--- config.mk ---
export PLATFORM = ihp-sg13g2
export DESIGN_NAME = lvds_tx_framer_gearbox_flat
export DESIGN_NICKNAME = d
export VERILOG_FILES = /design/src/rtl/lvds_tx_framer_gearbox_pkg.sv /design/src/rtl/lvds_tx_framer_gearbox_if.sv /design/src/rtl/lvds_tx_framer_gearbox_gearbox.sv /design/src/rtl/lvds_tx_framer_gearbox.sv /design/src/flat_wrapper.sv
export SDC_FILE = /design/constraint.sdc
export NUM_CORES = 1
export LEC_CHECK = 0
export ABC_AREA = 1
export BUFFER_PORTS_ARGS = -buffer_cell sg13g2_buf_2
export CORE_MARGIN = 22
export CORE_UTILIZATION = 50
export DETAILED_ROUTE_END_ITERATION = 16
export GPL_ROUTABILITY_DRIVEN = 0
export HOLD_SLACK_MARGIN = 0.08
export PLACE_DENSITY = 0.73
export SLEW_MARGIN = 10
export SYNTH_ARGS = -nofsm -noshare
export SYNTH_HDL_FRONTEND = slang
export SYNTH_SLANG_ARGS = --single-unit
--- constraint.sdc ---
create_clock -name gclk -period 1.82 [get_ports gclk]
set_clock_uncertainty 0.1 [all_clocks]
set_input_delay 0.364 -clock gclk [delete_from_list [all_inputs] [get_ports gclk]]
set_output_delay 0.364 -clock gclk [all_outputs]
set_load 0.02 [all_outputs]
--- src/rtl/lvds_tx_framer_gearbox_pkg.sv ---
// Shared definitions for the LVDS transmit framer: word/chunk widths,
// default framing codes and the framer state encoding.
// Optional feature macro: LVDS_TX_CRC_EN adds the per-line checksum state.
package lvds_link_pkg;

  localparam int DATA_W = 10;
  localparam int SER_W  = 6;
  localparam int BUF_W  = 16;

  localparam logic [DATA_W-1:0] DEF_TRAIN_WORD = 10'h3A6;
  localparam logic [DATA_W-1:0] DEF_SOL_WORD   = 10'h2AA;
  localparam logic [DATA_W-1:0] DEF_EOL_WORD   = 10'h155;
  localparam logic [DATA_W-1:0] DEF_FILL_WORD  = 10'h000;

  typedef enum logic [1:0] {
    ST_IDLE  = 2'd0,
    ST_PIXEL = 2'd1,
`ifdef LVDS_TX_CRC_EN
    ST_EOL   = 2'd2,
    ST_CRC   = 2'd3
`else
    ST_EOL   = 2'd2
`endif
  } tx_state_e;

endpackage

--- src/rtl/lvds_tx_framer_gearbox_if.sv ---
// Pixel word stream into the transmit framer (valid/ready handshake).
// The source holds s_data/s_last while s_valid is high until accepted.
interface lvds_tx_framer_gearbox_if;
  import lvds_link_pkg::*;

  logic              s_valid;
  logic [DATA_W-1:0] s_data;
  logic              s_last;
  logic              s_ready;

  modport master (output s_valid, output s_data, output s_last, input s_ready);
  modport slave  (input s_valid, input s_data, input s_last, output s_ready);

endinterface

--- src/rtl/lvds_tx_framer_gearbox_gearbox.sv ---
// 10-to-6 gearbox: appends a 10-bit word LSB-first into a 16-bit bit buffer
// whenever fewer than 6 bits are held, and emits 6 bits every cycle.
// load_slot_o tells the framer when the word input is taken this cycle.
module tx_gearbox_10to6
  import lvds_link_pkg::*;
(
  input  logic              gclk,
  input  logic              rst_n,
  input  logic [DATA_W-1:0] word_i,
  output logic              load_slot_o,
  output logic [SER_W-1:0]  ser_data_o
);

  logic [BUF_W-1:0] buf_q, buf_d;
  logic [BUF_W-1:0] merged;
  logic [3:0]       cnt_q, cnt_d;
  logic [SER_W-1:0] ser_q, ser_d;

  assign load_slot_o = (cnt_q < 4'd6);
  assign ser_data_o  = ser_q;

  // Append on load slots, take the low chunk, shift the remainder down.
  always_comb begin
    merged = buf_q;
    cnt_d  = cnt_q - 4'd6;
    if (load_slot_o) begin
      merged = buf_q | ({{(BUF_W-DATA_W){1'b0}}, word_i} << cnt_q);
      cnt_d  = cnt_q + 4'd4;
    end
    ser_d = merged[SER_W-1:0];
    buf_d = merged >> SER_W;
  end

  // Buffer, occupancy and output chunk registers.
  always_ff @(posedge gclk) begin
    if (!rst_n) begin
      buf_q <= '0;
      cnt_q <= '0;
      ser_q <= '0;
    end else begin
      buf_q <= buf_d;
      cnt_q <= cnt_d;
      ser_q <= ser_d;
    end
  end

endmodule

--- src/rtl/lvds_tx_framer_gearbox.sv ---
// LVDS transmit framer: wraps pixel lines in SOL/EOL words, fills idle time
// with training words, substitutes FILL on pixel underrun, and feeds the
// 10-to-6 gearbox that drives the OSERDES2 chunk stream.
// Optional feature macro: LVDS_TX_CRC_EN appends a sum-mod-1024 checksum word
// after EOL; line_done then marks the checksum word instead of EOL.
module lvds_tx_framer_gearbox
  import lvds_link_pkg::*;
#(
  parameter logic [DATA_W-1:0] TRAIN_WORD = DEF_TRAIN_WORD,
  parameter logic [DATA_W-1:0] SOL_WORD   = DEF_SOL_WORD,
  parameter logic [DATA_W-1:0] EOL_WORD   = DEF_EOL_WORD,
  parameter logic [DATA_W-1:0] FILL_WORD  = DEF_FILL_WORD
) (
  input  logic                      gclk,
  input  logic                      rst_n,
  lvds_tx_framer_gearbox_if.slave   pix_if,
  output logic [SER_W-1:0]          ser_data,
  output logic                      underrun,
  output logic                      line_done
);

  tx_state_e         state_q, state_d;
  logic              load_slot;
  logic [DATA_W-1:0] word;
  logic              s_ready_c;
  logic              underrun_d, underrun_q;
  logic              line_done_d, line_done_q;

`ifdef LVDS_TX_CRC_EN
  logic              sol_load;
  logic              consume;
  logic [DATA_W-1:0] crc_q, crc_d;
`endif

  tx_gearbox_10to6 u_gearbox (
    .gclk        (gclk),
    .rst_n       (rst_n),
    .word_i      (word),
    .load_slot_o (load_slot),
    .ser_data_o  (ser_data)
  );

  // Framer state register.
  always_ff @(posedge gclk) begin
    if (!rst_n) state_q <= ST_IDLE;
    else        state_q <= state_d;
  end

  // Next state: the framer only moves when the gearbox takes a word.
  always_comb begin
    state_d = state_q;
    if (load_slot) begin
      case (state_q)
        ST_IDLE:  if (pix_if.s_valid) state_d = ST_PIXEL;
        ST_PIXEL: if (pix_if.s_valid && pix_if.s_last) state_d = ST_EOL;
`ifdef LVDS_TX_CRC_EN
        ST_EOL:   state_d = ST_CRC;
        ST_CRC:   state_d = ST_IDLE;
`else
        ST_EOL:   state_d = ST_IDLE;
`endif
        default:  state_d = ST_IDLE;
      endcase
    end
  end

  // Word selection, handshake and status pulses from registered state.
  always_comb begin
    word        = TRAIN_WORD;
    s_ready_c   = rst_n & (state_q == ST_PIXEL) & load_slot;
    underrun_d  = 1'b0;
    line_done_d = 1'b0;
    case (state_q)
      ST_IDLE:  if (pix_if.s_valid) word = SOL_WORD;
      ST_PIXEL: begin
        if (pix_if.s_valid) begin
          word = pix_if.s_data;
        end else begin
          word       = FILL_WORD;
          underrun_d = load_slot;
        end
      end
`ifdef LVDS_TX_CRC_EN
      ST_EOL:   word = EOL_WORD;
      ST_CRC: begin
        word        = crc_q;
        line_done_d = load_slot;
      end
`else
      ST_EOL: begin
        word        = EOL_WORD;
        line_done_d = load_slot;
      end
`endif
      default:  word = TRAIN_WORD;
    endcase
  end

  assign pix_if.s_ready = s_ready_c;

  // Status pulses are registered so they line up with the first output chunk.
  always_ff @(posedge gclk) begin
    if (!rst_n) begin
      underrun_q  <= 1'b0;
      line_done_q <= 1'b0;
    end else begin
      underrun_q  <= underrun_d;
      line_done_q <= line_done_d;
    end
  end

  assign underrun  = underrun_q;
  assign line_done = line_done_q;

`ifdef LVDS_TX_CRC_EN
  assign sol_load = load_slot & (state_q == ST_IDLE) & pix_if.s_valid;
  assign consume  = pix_if.s_valid & s_ready_c;

  // Checksum: cleared as SOL goes out, accumulates only accepted pixels.
  always_comb begin
    crc_d = crc_q;
    if (sol_load)     crc_d = '0;
    else if (consume) crc_d = crc_q + pix_if.s_data;
  end

  // Checksum register.
  always_ff @(posedge gclk) begin
    if (!rst_n) crc_q <= '0;
    else        crc_q <= crc_d;
  end
`endif

endmodule

--- src/flat_wrapper.sv ---
// flat-port wrapper written by rule: the top's interface ports become plain ports
module lvds_tx_framer_gearbox_flat import lvds_link_pkg::*;
#(
  parameter logic [DATA_W-1:0] TRAIN_WORD = DEF_TRAIN_WORD,
  parameter logic [DATA_W-1:0] SOL_WORD   = DEF_SOL_WORD,
  parameter logic [DATA_W-1:0] EOL_WORD   = DEF_EOL_WORD,
  parameter logic [DATA_W-1:0] FILL_WORD  = DEF_FILL_WORD
)
  (gclk, rst_n, ser_data, underrun, line_done, pix_if_s_valid, pix_if_s_data, pix_if_s_last, pix_if_s_ready);
  lvds_tx_framer_gearbox_if pix_if_i ();
  input  logic gclk;
  input  logic rst_n;
  output logic [SER_W-1:0] ser_data;
  output logic underrun;
  output logic line_done;
  input wire logic [$bits(pix_if_i.s_valid)-1:0] pix_if_s_valid;
  input wire logic [$bits(pix_if_i.s_data)-1:0] pix_if_s_data;
  input wire logic [$bits(pix_if_i.s_last)-1:0] pix_if_s_last;
  output wire logic [$bits(pix_if_i.s_ready)-1:0] pix_if_s_ready;
  assign pix_if_i.s_valid = pix_if_s_valid;
  assign pix_if_i.s_data = pix_if_s_data;
  assign pix_if_i.s_last = pix_if_s_last;
  assign pix_if_s_ready = pix_if_i.s_ready;
  lvds_tx_framer_gearbox #(.TRAIN_WORD(TRAIN_WORD), .SOL_WORD(SOL_WORD), .EOL_WORD(EOL_WORD), .FILL_WORD(FILL_WORD)) u_core (.gclk(gclk), .rst_n(rst_n), .pix_if(pix_if_i), .ser_data(ser_data), .underrun(underrun), .line_done(line_done));
endmodule
==> flow_summary.ini, run 1 <==
[run_status]
status = complete, no violations

[worst_setup_path]
crit_family = simple AND/OR/NAND/NOR gates
critical_path.max_stage_delay_ns = 0.24
crit_arrival_ns = 1.17
required_ns = 1.36
crit_type = flop to output pin
critPathSlowestCell = dfrbpq_1
cp_max_fo = 8
critical_path_buf_inv_count = 3
critical_path.cell_chain = inv_2 -> nand2_1 -> nor2_1 -> inv_2 -> nor2_1 -> buf_2
start_kind = flop
end_kind = output pin

[final_layout]
seqCellArea_sq_um = 1130
layout_common_cells = nand2_1, nand3_1, buf_2
drive_gt1_share_pct = 18.2
fin_nets = 240
fillerInstances = 264
final_area_sq_um = 2780
layout.cells.non_filler = 225
layout_commonest_cell = nand2_1
multi_input_comb_area_sq_um = 1070
syn_to_final_growth_pct = 17.9
antenna_cells = 0

[global_routing]
grt_overflow = 0
antenna_found_initial = 0
track_usage_pct = 5.04
use_metal4_pct = 0.115
grt_pass1_vias = 1211
grt_first_pass_wirelength_um = 7080
grt_most_used_layer = Metal2
use_metal2_pct = 13.5
grt_max_degree = 9
use_metal3_pct = 7.35

[hold_path]
min_path_type = flop to flop

[sta]
max_freq_mhz = 610
setup_viol = 0
drv_slew = 0
hold_slack_ns = 0.187
slew_headroom_pct = 91.1
finalCriticalPeriod_ns = 1.64
finalCritPeriodShare_pct = 90.0
hold_viol_final = 0
tightest_slew_ns = 0.224
rsz0062_at_grt = false
drv_fanout = 0
tns_ns = 0

[die]
core_area_sq_um = 4380
num_io_pins = 23
n_tap_cell = 0
dieArea_sq_um = 12700
die_x_um = 113
core.rowCount = 17
fp.dieH_um = 113
start_util_pct = 53.8

[pwr]
p_seq_share_pct = 67.0
p_switching_uw = 257
p_clk_share_pct = 14.4
internal-power_uw = 871
p_per_area_nw_per_um2 = 406
comb_power_share_pct = 18.6
p_leak_uw = 0.107
ir_drop_mv = 2.46
sw_frac_of_total_pct = 22.8

[clock_tree]
post_cts_resize_count = 0
cts_tree = done
cts_hold_buf = 0
cts_buffers = 5
postCtsSetupRepairBufs = 0
worstSkewPairLatency_ns = 0.21
cts_root_buf = buf_2
clkSinkCount = 23
h-tree-depth = 2
cts.reportedPaths.clkPinSlew_ns = 0.06
clock_path_buffers = 2

[drt]
drc = 0
dr_total_vias = 1208
routedWlPerCell_um = 18.7
drt-total-wl_um = 4200
drt_pass1_iterations = 4
viasPerCell = 5.37
drt-initial-drc-count = 61
postRouteAntennaNets = 0

[logic_synthesis]
synth_warnings = 1
syn_area_sq_um = 2360
syn_inst = 173
seq_area_frac_synth_pct = 47.8
avgSynthCellArea_sq_um = 13.6
yosysUniqueCellTypes = 20
yosys_register_bits = 23

[placement]
place_hpwl_um = 3440
port_buffers = 22
place_inst = 219
placed_area_sq_um = 2730

[run]
max_cap_violations = 0
==> per-stage QoR <==
step	power (uW)	util, %	worst slack [ns]
finish	1130	63.5	0.182
global route	1180	63.5	0.0153
CTS	1130	63.5	0.153
detailed placement	977	62.3	0.345
global placement	972	62.3	0.398
floorplan	912	-	0.587
==> final cells by class <==
class	instances	area share (%)
Sequential cell	23	40.5
Multi-Input combinational cell	127	38.6
Inverter	17	4.05
Timing Repair Buffer	27	8.49
Clock inverter	1	0.196
Clock buffer	5	1.63
Tie cell	25	6.53
==> worst register-to-register path, delay by kind of cell, from the launching register on <==
family	cells	stage delay, ns
flip-flops	1	0.20
AND/OR/NAND/NOR	4	0.34
AO/OA/AOI/OAI	1	0.09
buffers and inverters	3	0.47
==> layer usage <==
metal	vias up	routed length (um)
Metal5	-	0
Metal4	0	208
Metal3	44	1770
Metal2	510	2230
Metal1	654	-
==> Yosys cell counts (all sizes together) <==
master  number  area (sq um)
buf          4          30.8
nand3       27           245
tiehi        1          7.26
o21ai        5          45.4
nand2b       3          27.2
nor3         3          27.2
a21o         2          25.4
nor2b        1          9.07
dfrbpq      23          1130
inv         17           112
nor2        20           156
tielo        1          7.26
nand2       48           363
a21oi       18           174
==> sequential cells by signal, summed over array words and instances, names as in the netlist <==
signal,flops
u_core.state_q,2
u_core.u_gearbox.ser_data_o,6
u_core.underrun,1
u_core.u_gearbox.cnt_q,3
u_core.line_done,1
u_core.u_gearbox.buf_q,10
==> cells by family after synthesis <==
kind of cell | synth area share [%]
simple gates | 35.1
buf+inv | 6.08
compound gates | 10.4
other cells | 0.616
flops | 47.8
==> power by group through the flow <==
stage	Combinational [uW]	Sequential [uW]	Clock, uW
2_1_floorplan	134	778	0
3_3_place_gp	204	768	0
3_5_place_dp	207	769	0
4_1_cts	209	756	167
5_1_grt	239	757	184
6_report	210	756	163
==> worst paths after layout <==
path	startpoint	endpoint	slack (ns)	cells after the start
max	u_core.u_gearbox.cnt_q[3]$_SDFF_PN0_	pix_if_s_ready	0.18	6
min	u_core.u_gearbox.buf_q[2]$_SDFF_PN0_	u_core.u_gearbox.ser_data_o[2]$_SDFF_PN0_	0.19	2
max reg2reg	u_core.u_gearbox.cnt_q[1]$_SDFFE_PN0P_	u_core.u_gearbox.buf_q[7]$_SDFF_PP0_	0.48	8
min reg2reg	u_core.u_gearbox.buf_q[2]$_SDFF_PN0_	u_core.u_gearbox.ser_data_o[2]$_SDFF_PN0_	0.19	2
Note: power is estimated with default switching activity, not from simulation.
==> run 2, diff against run 1 <==
--- a/config.mk
+++ b/config.mk
@@ -8,11 +8,11 @@
 export ABC_AREA = 1
 export BUFFER_PORTS_ARGS = -buffer_cell sg13g2_buf_2
 export CORE_MARGIN = 22
-export CORE_UTILIZATION = 50
+export CORE_UTILIZATION = 60
 export DETAILED_ROUTE_END_ITERATION = 16
 export GPL_ROUTABILITY_DRIVEN = 0
 export HOLD_SLACK_MARGIN = 0.08
-export PLACE_DENSITY = 0.73
+export PLACE_DENSITY = 0.85
 export SLEW_MARGIN = 10
 export SYNTH_ARGS = -nofsm -noshare
 export SYNTH_HDL_FRONTEND = slang
==> run 2 against run 1 <==
Via count increased by 1.7%. Utilization is 10 points higher. Combinational power about the same. Die area fell by 10%. Cell area is 0.13% higher. Count of clock-buffer cells in the layout unchanged. Register-to-register slack worse by 0.02 ns. Largest cell class unchanged.
==> flow_summary.ini, run 2 (synthesis results as in run 1) <==
[clock_tree]
cts_root_buf = buf_2
clkSinkCount = 23
cts_buffers = 5
clock_path_buffers = 2
h-tree-depth = 2
postCtsSetupRepairBufs = 0
cts.reportedPaths.clkPinSlew_ns = 0.06
worstSkewPairLatency_ns = 0.20
cts_hold_buf = 0
cts_tree = done

[sta]
tns_ns = 0
hold_slack_ns = 0.185
rsz0062_at_grt = false
drv_slew = 0
finalCritPeriodShare_pct = 87.6
setup_viol = 0
tightest_slew_ns = 0.218
max_freq_mhz = 627
drv_fanout = 0
finalCriticalPeriod_ns = 1.59
hold_viol_final = 0
slew_headroom_pct = 91.3

[drt]
drc = 0
wl_metal4_um = 298
postRouteAntennaNets = 0
dr_total_vias = 1229
wl_metal2_um = 2230
drt_pass1_iterations = 4
viasPerCell = 5.46
drt-total-wl_um = 4250
wl_metal3_um = 1730
routedWlPerCell_um = 18.9
top_layer_used = Metal4
drt-initial-drc-count = 105

[global_routing]
antenna_found_initial = 0
grt_pass1_vias = 1228
grt_first_pass_wirelength_um = 7320
grt_overflow = 0
grt_max_degree = 9
track_usage_pct = 6.01

[pwr]
internal-power_uw = 872
finalPower_uw = 1130
ir_drop_mv = 3.03
p_per_area_nw_per_um2 = 404
comb_power_share_pct = 18.8
p_seq_share_pct = 67.3
p_switching_uw = 254
p_clk_share_pct = 13.9
p_leak_uw = 0.0706
sw_frac_of_total_pct = 22.5

[die]
n_tap_cell = 0
core.rowCount = 16
dieArea_sq_um = 11400
core_area_sq_um = 3770
fp.dieH_um = 107
num_io_pins = 23
die_x_um = 107
start_util_pct = 62.5

[worst_setup_path]
cp_common_cell = inv_2
required_ns = 1.36
crit_arrival_ns = 1.13
critical_path_buf_inv_count = 3
critical_path.max_stage_delay_ns = 0.25
end_kind = output pin
critPathSlowestCell = dfrbpq_1
start_kind = flop
crit_type = flop to output pin
cp_max_fo = 8
critical_path.cell_chain = inv_2 -> nand2_1 -> nor2_2 -> inv_2 -> nor2_1 -> buf_2
crit_family = simple AND/OR/NAND/NOR gates

[final_layout]
syn_to_final_growth_pct = 18.1
fin_nets = 240
final_area_sq_um = 2780
layout_commonest_cell = nand2_1
layout_common_cells = nand2_1, nand3_1, buf_2
largest_reg_flops = 10
antenna_cells = 0
drive_gt1_share_pct = 18.7
layout.cells.non_filler = 225
fillerInstances = 201
largest-register = u_core.u_gearbox.buf_q

[placement]
place_hpwl_um = 3530
place_inst = 219
port_buffers = 22
placed_area_sq_um = 2730

[run_status]
status = complete, no violations

[hold_path]
min_path_type = flop to flop

[run]
max_cap_violations = 0
[run 2: cell types whose count changed in the layout (fill, tap and decap cells not counted)]
cell,before,now
nor2_2,3,4
nor2_1,17,16
[run 2: power groups by stage]
stage	Combinational [uW]	Sequential [uW]	Clock [uW]
floorplan	134	778	0
global placement	201	768	0
detailed placement	208	770	0
CTS	208	758	163
global route	241	759	181
finish	212	758	156
[run 2: layer usage]
layer | vias up | GRT usage [%]
Metal5 | - | 0
Metal4 | 0 | 0
Metal3 | 68 | 7.93
Metal2 | 506 | 17.4
Metal1 | 655 | -
[run 2: stage by stage]
stage / worst slack (ns) / utilization [%]
final: 0.226 / 73.8
after global routing: 0.0894 / 73.8
after CTS: 0.161 / 73.7
after detailed placement: 0.375 / 72.3
after global placement: 0.406 / 72.3
after floorplan: 0.587 / -
[run 2: worst paths after layout]
| check | from | end | slack, ns | depth (start not counted) |
|---|---|---|---|---|
| setup reg to reg | u_core.u_gearbox.cnt_q[1]$_SDFFE_PN0P_ | u_core.u_gearbox.buf_q[7]$_SDFF_PP0_ | 0.46 | 8 |
| hold / removal | u_core.u_gearbox.buf_q[9]$_SDFF_PP0_ | u_core.u_gearbox.buf_q[3]$_SDFF_PN0_ | 0.19 | 2 |
| setup / recovery | u_core.u_gearbox.cnt_q[3]$_SDFF_PN0_ | pix_if_s_ready | 0.23 | 6 |
| hold reg to reg | u_core.u_gearbox.buf_q[9]$_SDFF_PP0_ | u_core.u_gearbox.buf_q[3]$_SDFF_PN0_ | 0.19 | 2 |
[run 2: what timing repair did]
| item | in CTS | in global routing |
|---|---|---|
| gates resized for setup | 0 | 1 |
| hold endpoints to repair | 0 | 0 |
| setup endpoints to repair | 0 | 1 |
[run 2: worst min-delay path: cells and delay by family (launching register included)]
family | cells | cell delay, ns
DFF | 1 | 0.18
and+or+nand+nor | 2 | 0.07
[run 2: cell type report]
cell class | count | area (sq um) | share of cell area (%)
Inverter | 17 | 112 | 4.04
Sequential cell | 23 | 1130 | 40.5
Timing Repair Buffer | 27 | 236 | 8.47
Multi-Input combinational cell | 127 | 1080 | 38.7
Tie cell | 25 | 181 | 6.52
Clock buffer | 5 | 45.4 | 1.63
Clock inverter | 1 | 5.44 | 0.196
==> run 3, diff against run 2 <==
--- a/config.mk
+++ b/config.mk
@@ -12,6 +12,7 @@
 export DETAILED_ROUTE_END_ITERATION = 16
 export GPL_ROUTABILITY_DRIVEN = 0
 export HOLD_SLACK_MARGIN = 0.08
+export MAX_ROUTING_LAYER = Metal4
 export PLACE_DENSITY = 0.85
 export SLEW_MARGIN = 10
 export SYNTH_ARGS = -nofsm -noshare
==> constraint.sdc (replaced) <==
create_clock -name gclk -period 1.82 [get_ports gclk]
set_clock_uncertainty 0.1 [all_clocks]
set_input_delay 0.455 -clock gclk [delete_from_list [all_inputs] [get_ports gclk]]
set_output_delay 0.455 -clock gclk [all_outputs]
set_load 0.02 [all_outputs]
==> run 3 against run 2 <==
Hold slack got worse by 0.0067 ns. Total power barely moved. Flip-flop and latch count did not move. Combinational power barely moved. First-iteration DRC count rose by 30%. Non-clock buffer count did not move. Cell area fell by 0.13%. Cell count did not move. Clock power rose by 3%. Count of clock-buffer cells in the layout did not move. Die area did not move. Global-route usage rose by 2.3 points. Critical path type unchanged. Critical endpoint unchanged. Largest cell class unchanged.
==> flow_summary.ini, run 3 (synthesis results as in run 1) <==
[run_status]
status = complete, no violations

[drt]
viasPerCell = 5.38
dr_total_vias = 1211
drc = 0
drt-total-wl_um = 4260
postRouteAntennaNets = 0
wl_metal4_um = 262
wl_metal3_um = 1690
drt_pass1_iterations = 4
wl_metal2_um = 2310
drt-initial-drc-count = 136
routedWlPerCell_um = 18.9

[global_routing]
grt_overflow = 0
grt_first_pass_wirelength_um = 7320
grt_pass1_vias = 1239
track_usage_pct = 8.34
grt_max_degree = 9
antenna_found_initial = 0

[sta]
setup_viol = 0
hold_viol_final = 0
tightest_slew_ns = 0.214
drv_slew = 0
rsz0062_at_grt = false
hold_slack_ns = 0.178
finalCriticalPeriod_ns = 1.66
tns_ns = 0
drv_fanout = 0
slew_headroom_pct = 91.5
finalCritPeriodShare_pct = 91.4
max_freq_mhz = 601

[worst_setup_path]
crit_arrival_ns = 1.11
start_kind = flop
end_kind = output pin
cp_max_fo = 8
crit_type = flop to output pin
required_ns = 1.26

[run]
max_cap_violations = 0

[final_layout]
utilization_pct = 73.7
syn_to_final_growth_pct = 17.9
antenna_cells = 0
layout_common_cells = nand2_1, nand3_1, buf_2
layout_commonest_cell = nand2_1
largest_reg_flops = 10
drive_gt1_share_pct = 18.2
largest-register = u_core.u_gearbox.buf_q
final_area_sq_um = 2780
fin_nets = 240

[clock_tree]
clock_path_buffers = 2
post_cts_resize_count = 0
h-tree-depth = 2
cts_tree = done
clkSinkCount = 23
cts_buffers = 5
cts.reportedPaths.clkPinSlew_ns = 0.08
worstSkewPairLatency_ns = 0.21
cts_hold_buf = 0
postCtsSetupRepairBufs = 0
cts_root_buf = buf_2

[placement]
place_hpwl_um = 3500
port_buffers = 22
placed_area_sq_um = 2730

[pwr]
p_per_area_nw_per_um2 = 405
p_leak_uw = 0.0740
ir_drop_mv = 3.76
finalPower_uw = 1130

[die]
n_tap_cell = 0
core_area_sq_um = 3770
core.rowCount = 16
start_util_pct = 62.5
fp.dieH_um = 107
num_io_pins = 23
dieArea_sq_um = 11400
die_x_um = 107

[hold_path]
min_path_type = flop to flop
run 3: worst max-delay path: stages, from the launching register on:
cell and delay (ns):
dfrbpq_1 0.25, inv_2 0.11, nand2_1 0.13, nor2_1 0.19
inv_2 0.06, nor2_1 0.07, buf_2 0.11
run 3: routing by layer:
| metal | share of wire, % | GRT usage (%) | up-vias |
|---|---|---|---|
| Metal1 | - | - | 652 |
| Metal2 | 54 | 16.6 | 510 |
| Metal3 | 40 | 8.29 | 49 |
| Metal4 | 6.1 | 0.177 | 0 |
| Metal5 | 0 | - | - |
run 3: layout make-up:
cell class,count,area [sq um]
sequential,23,1130
multi-input combinational,127,1070
fill,191,994
timing repair buffer,27,236
tie,25,181
inverter,17,112
clock buffer,5,45.4
clock inverter,1,5.44
run 3: path summary, 6_finish.rpt:
kind / startpoint / endpoint / slack, ns / depth (start not counted)
setup / recovery: u_core.u_gearbox.cnt_q[3]$_SDFF_PN0_ / pix_if_s_ready / 0.16 / 6
hold / removal: u_core.u_gearbox.buf_q[1]$_SDFF_PN0_ / u_core.u_gearbox.ser_data_o[1]$_SDFF_PN0_ / 0.18 / 2
setup reg to reg: u_core.state_q[1]$_SDFFE_PN0P_ / u_core.u_gearbox.buf_q[7]$_SDFF_PP0_ / 0.59 / 7
hold reg to reg: u_core.u_gearbox.buf_q[1]$_SDFF_PN0_ / u_core.u_gearbox.ser_data_o[1]$_SDFF_PN0_ / 0.18 / 2
run 3: stage by stage:
step                cells  worst slack [ns]
floorplan             196             0.405
global placement      219             0.268
detailed placement    219             0.234
CTS                   225             0.157
global route          225           0.00587
finish                225             0.157
run 3: report_power, final:
part	total, uW	internal, uW	switching (uW)
Combinational	209	73.0	135
Sequential	758	742	16.2
Clock	160	56.7	103
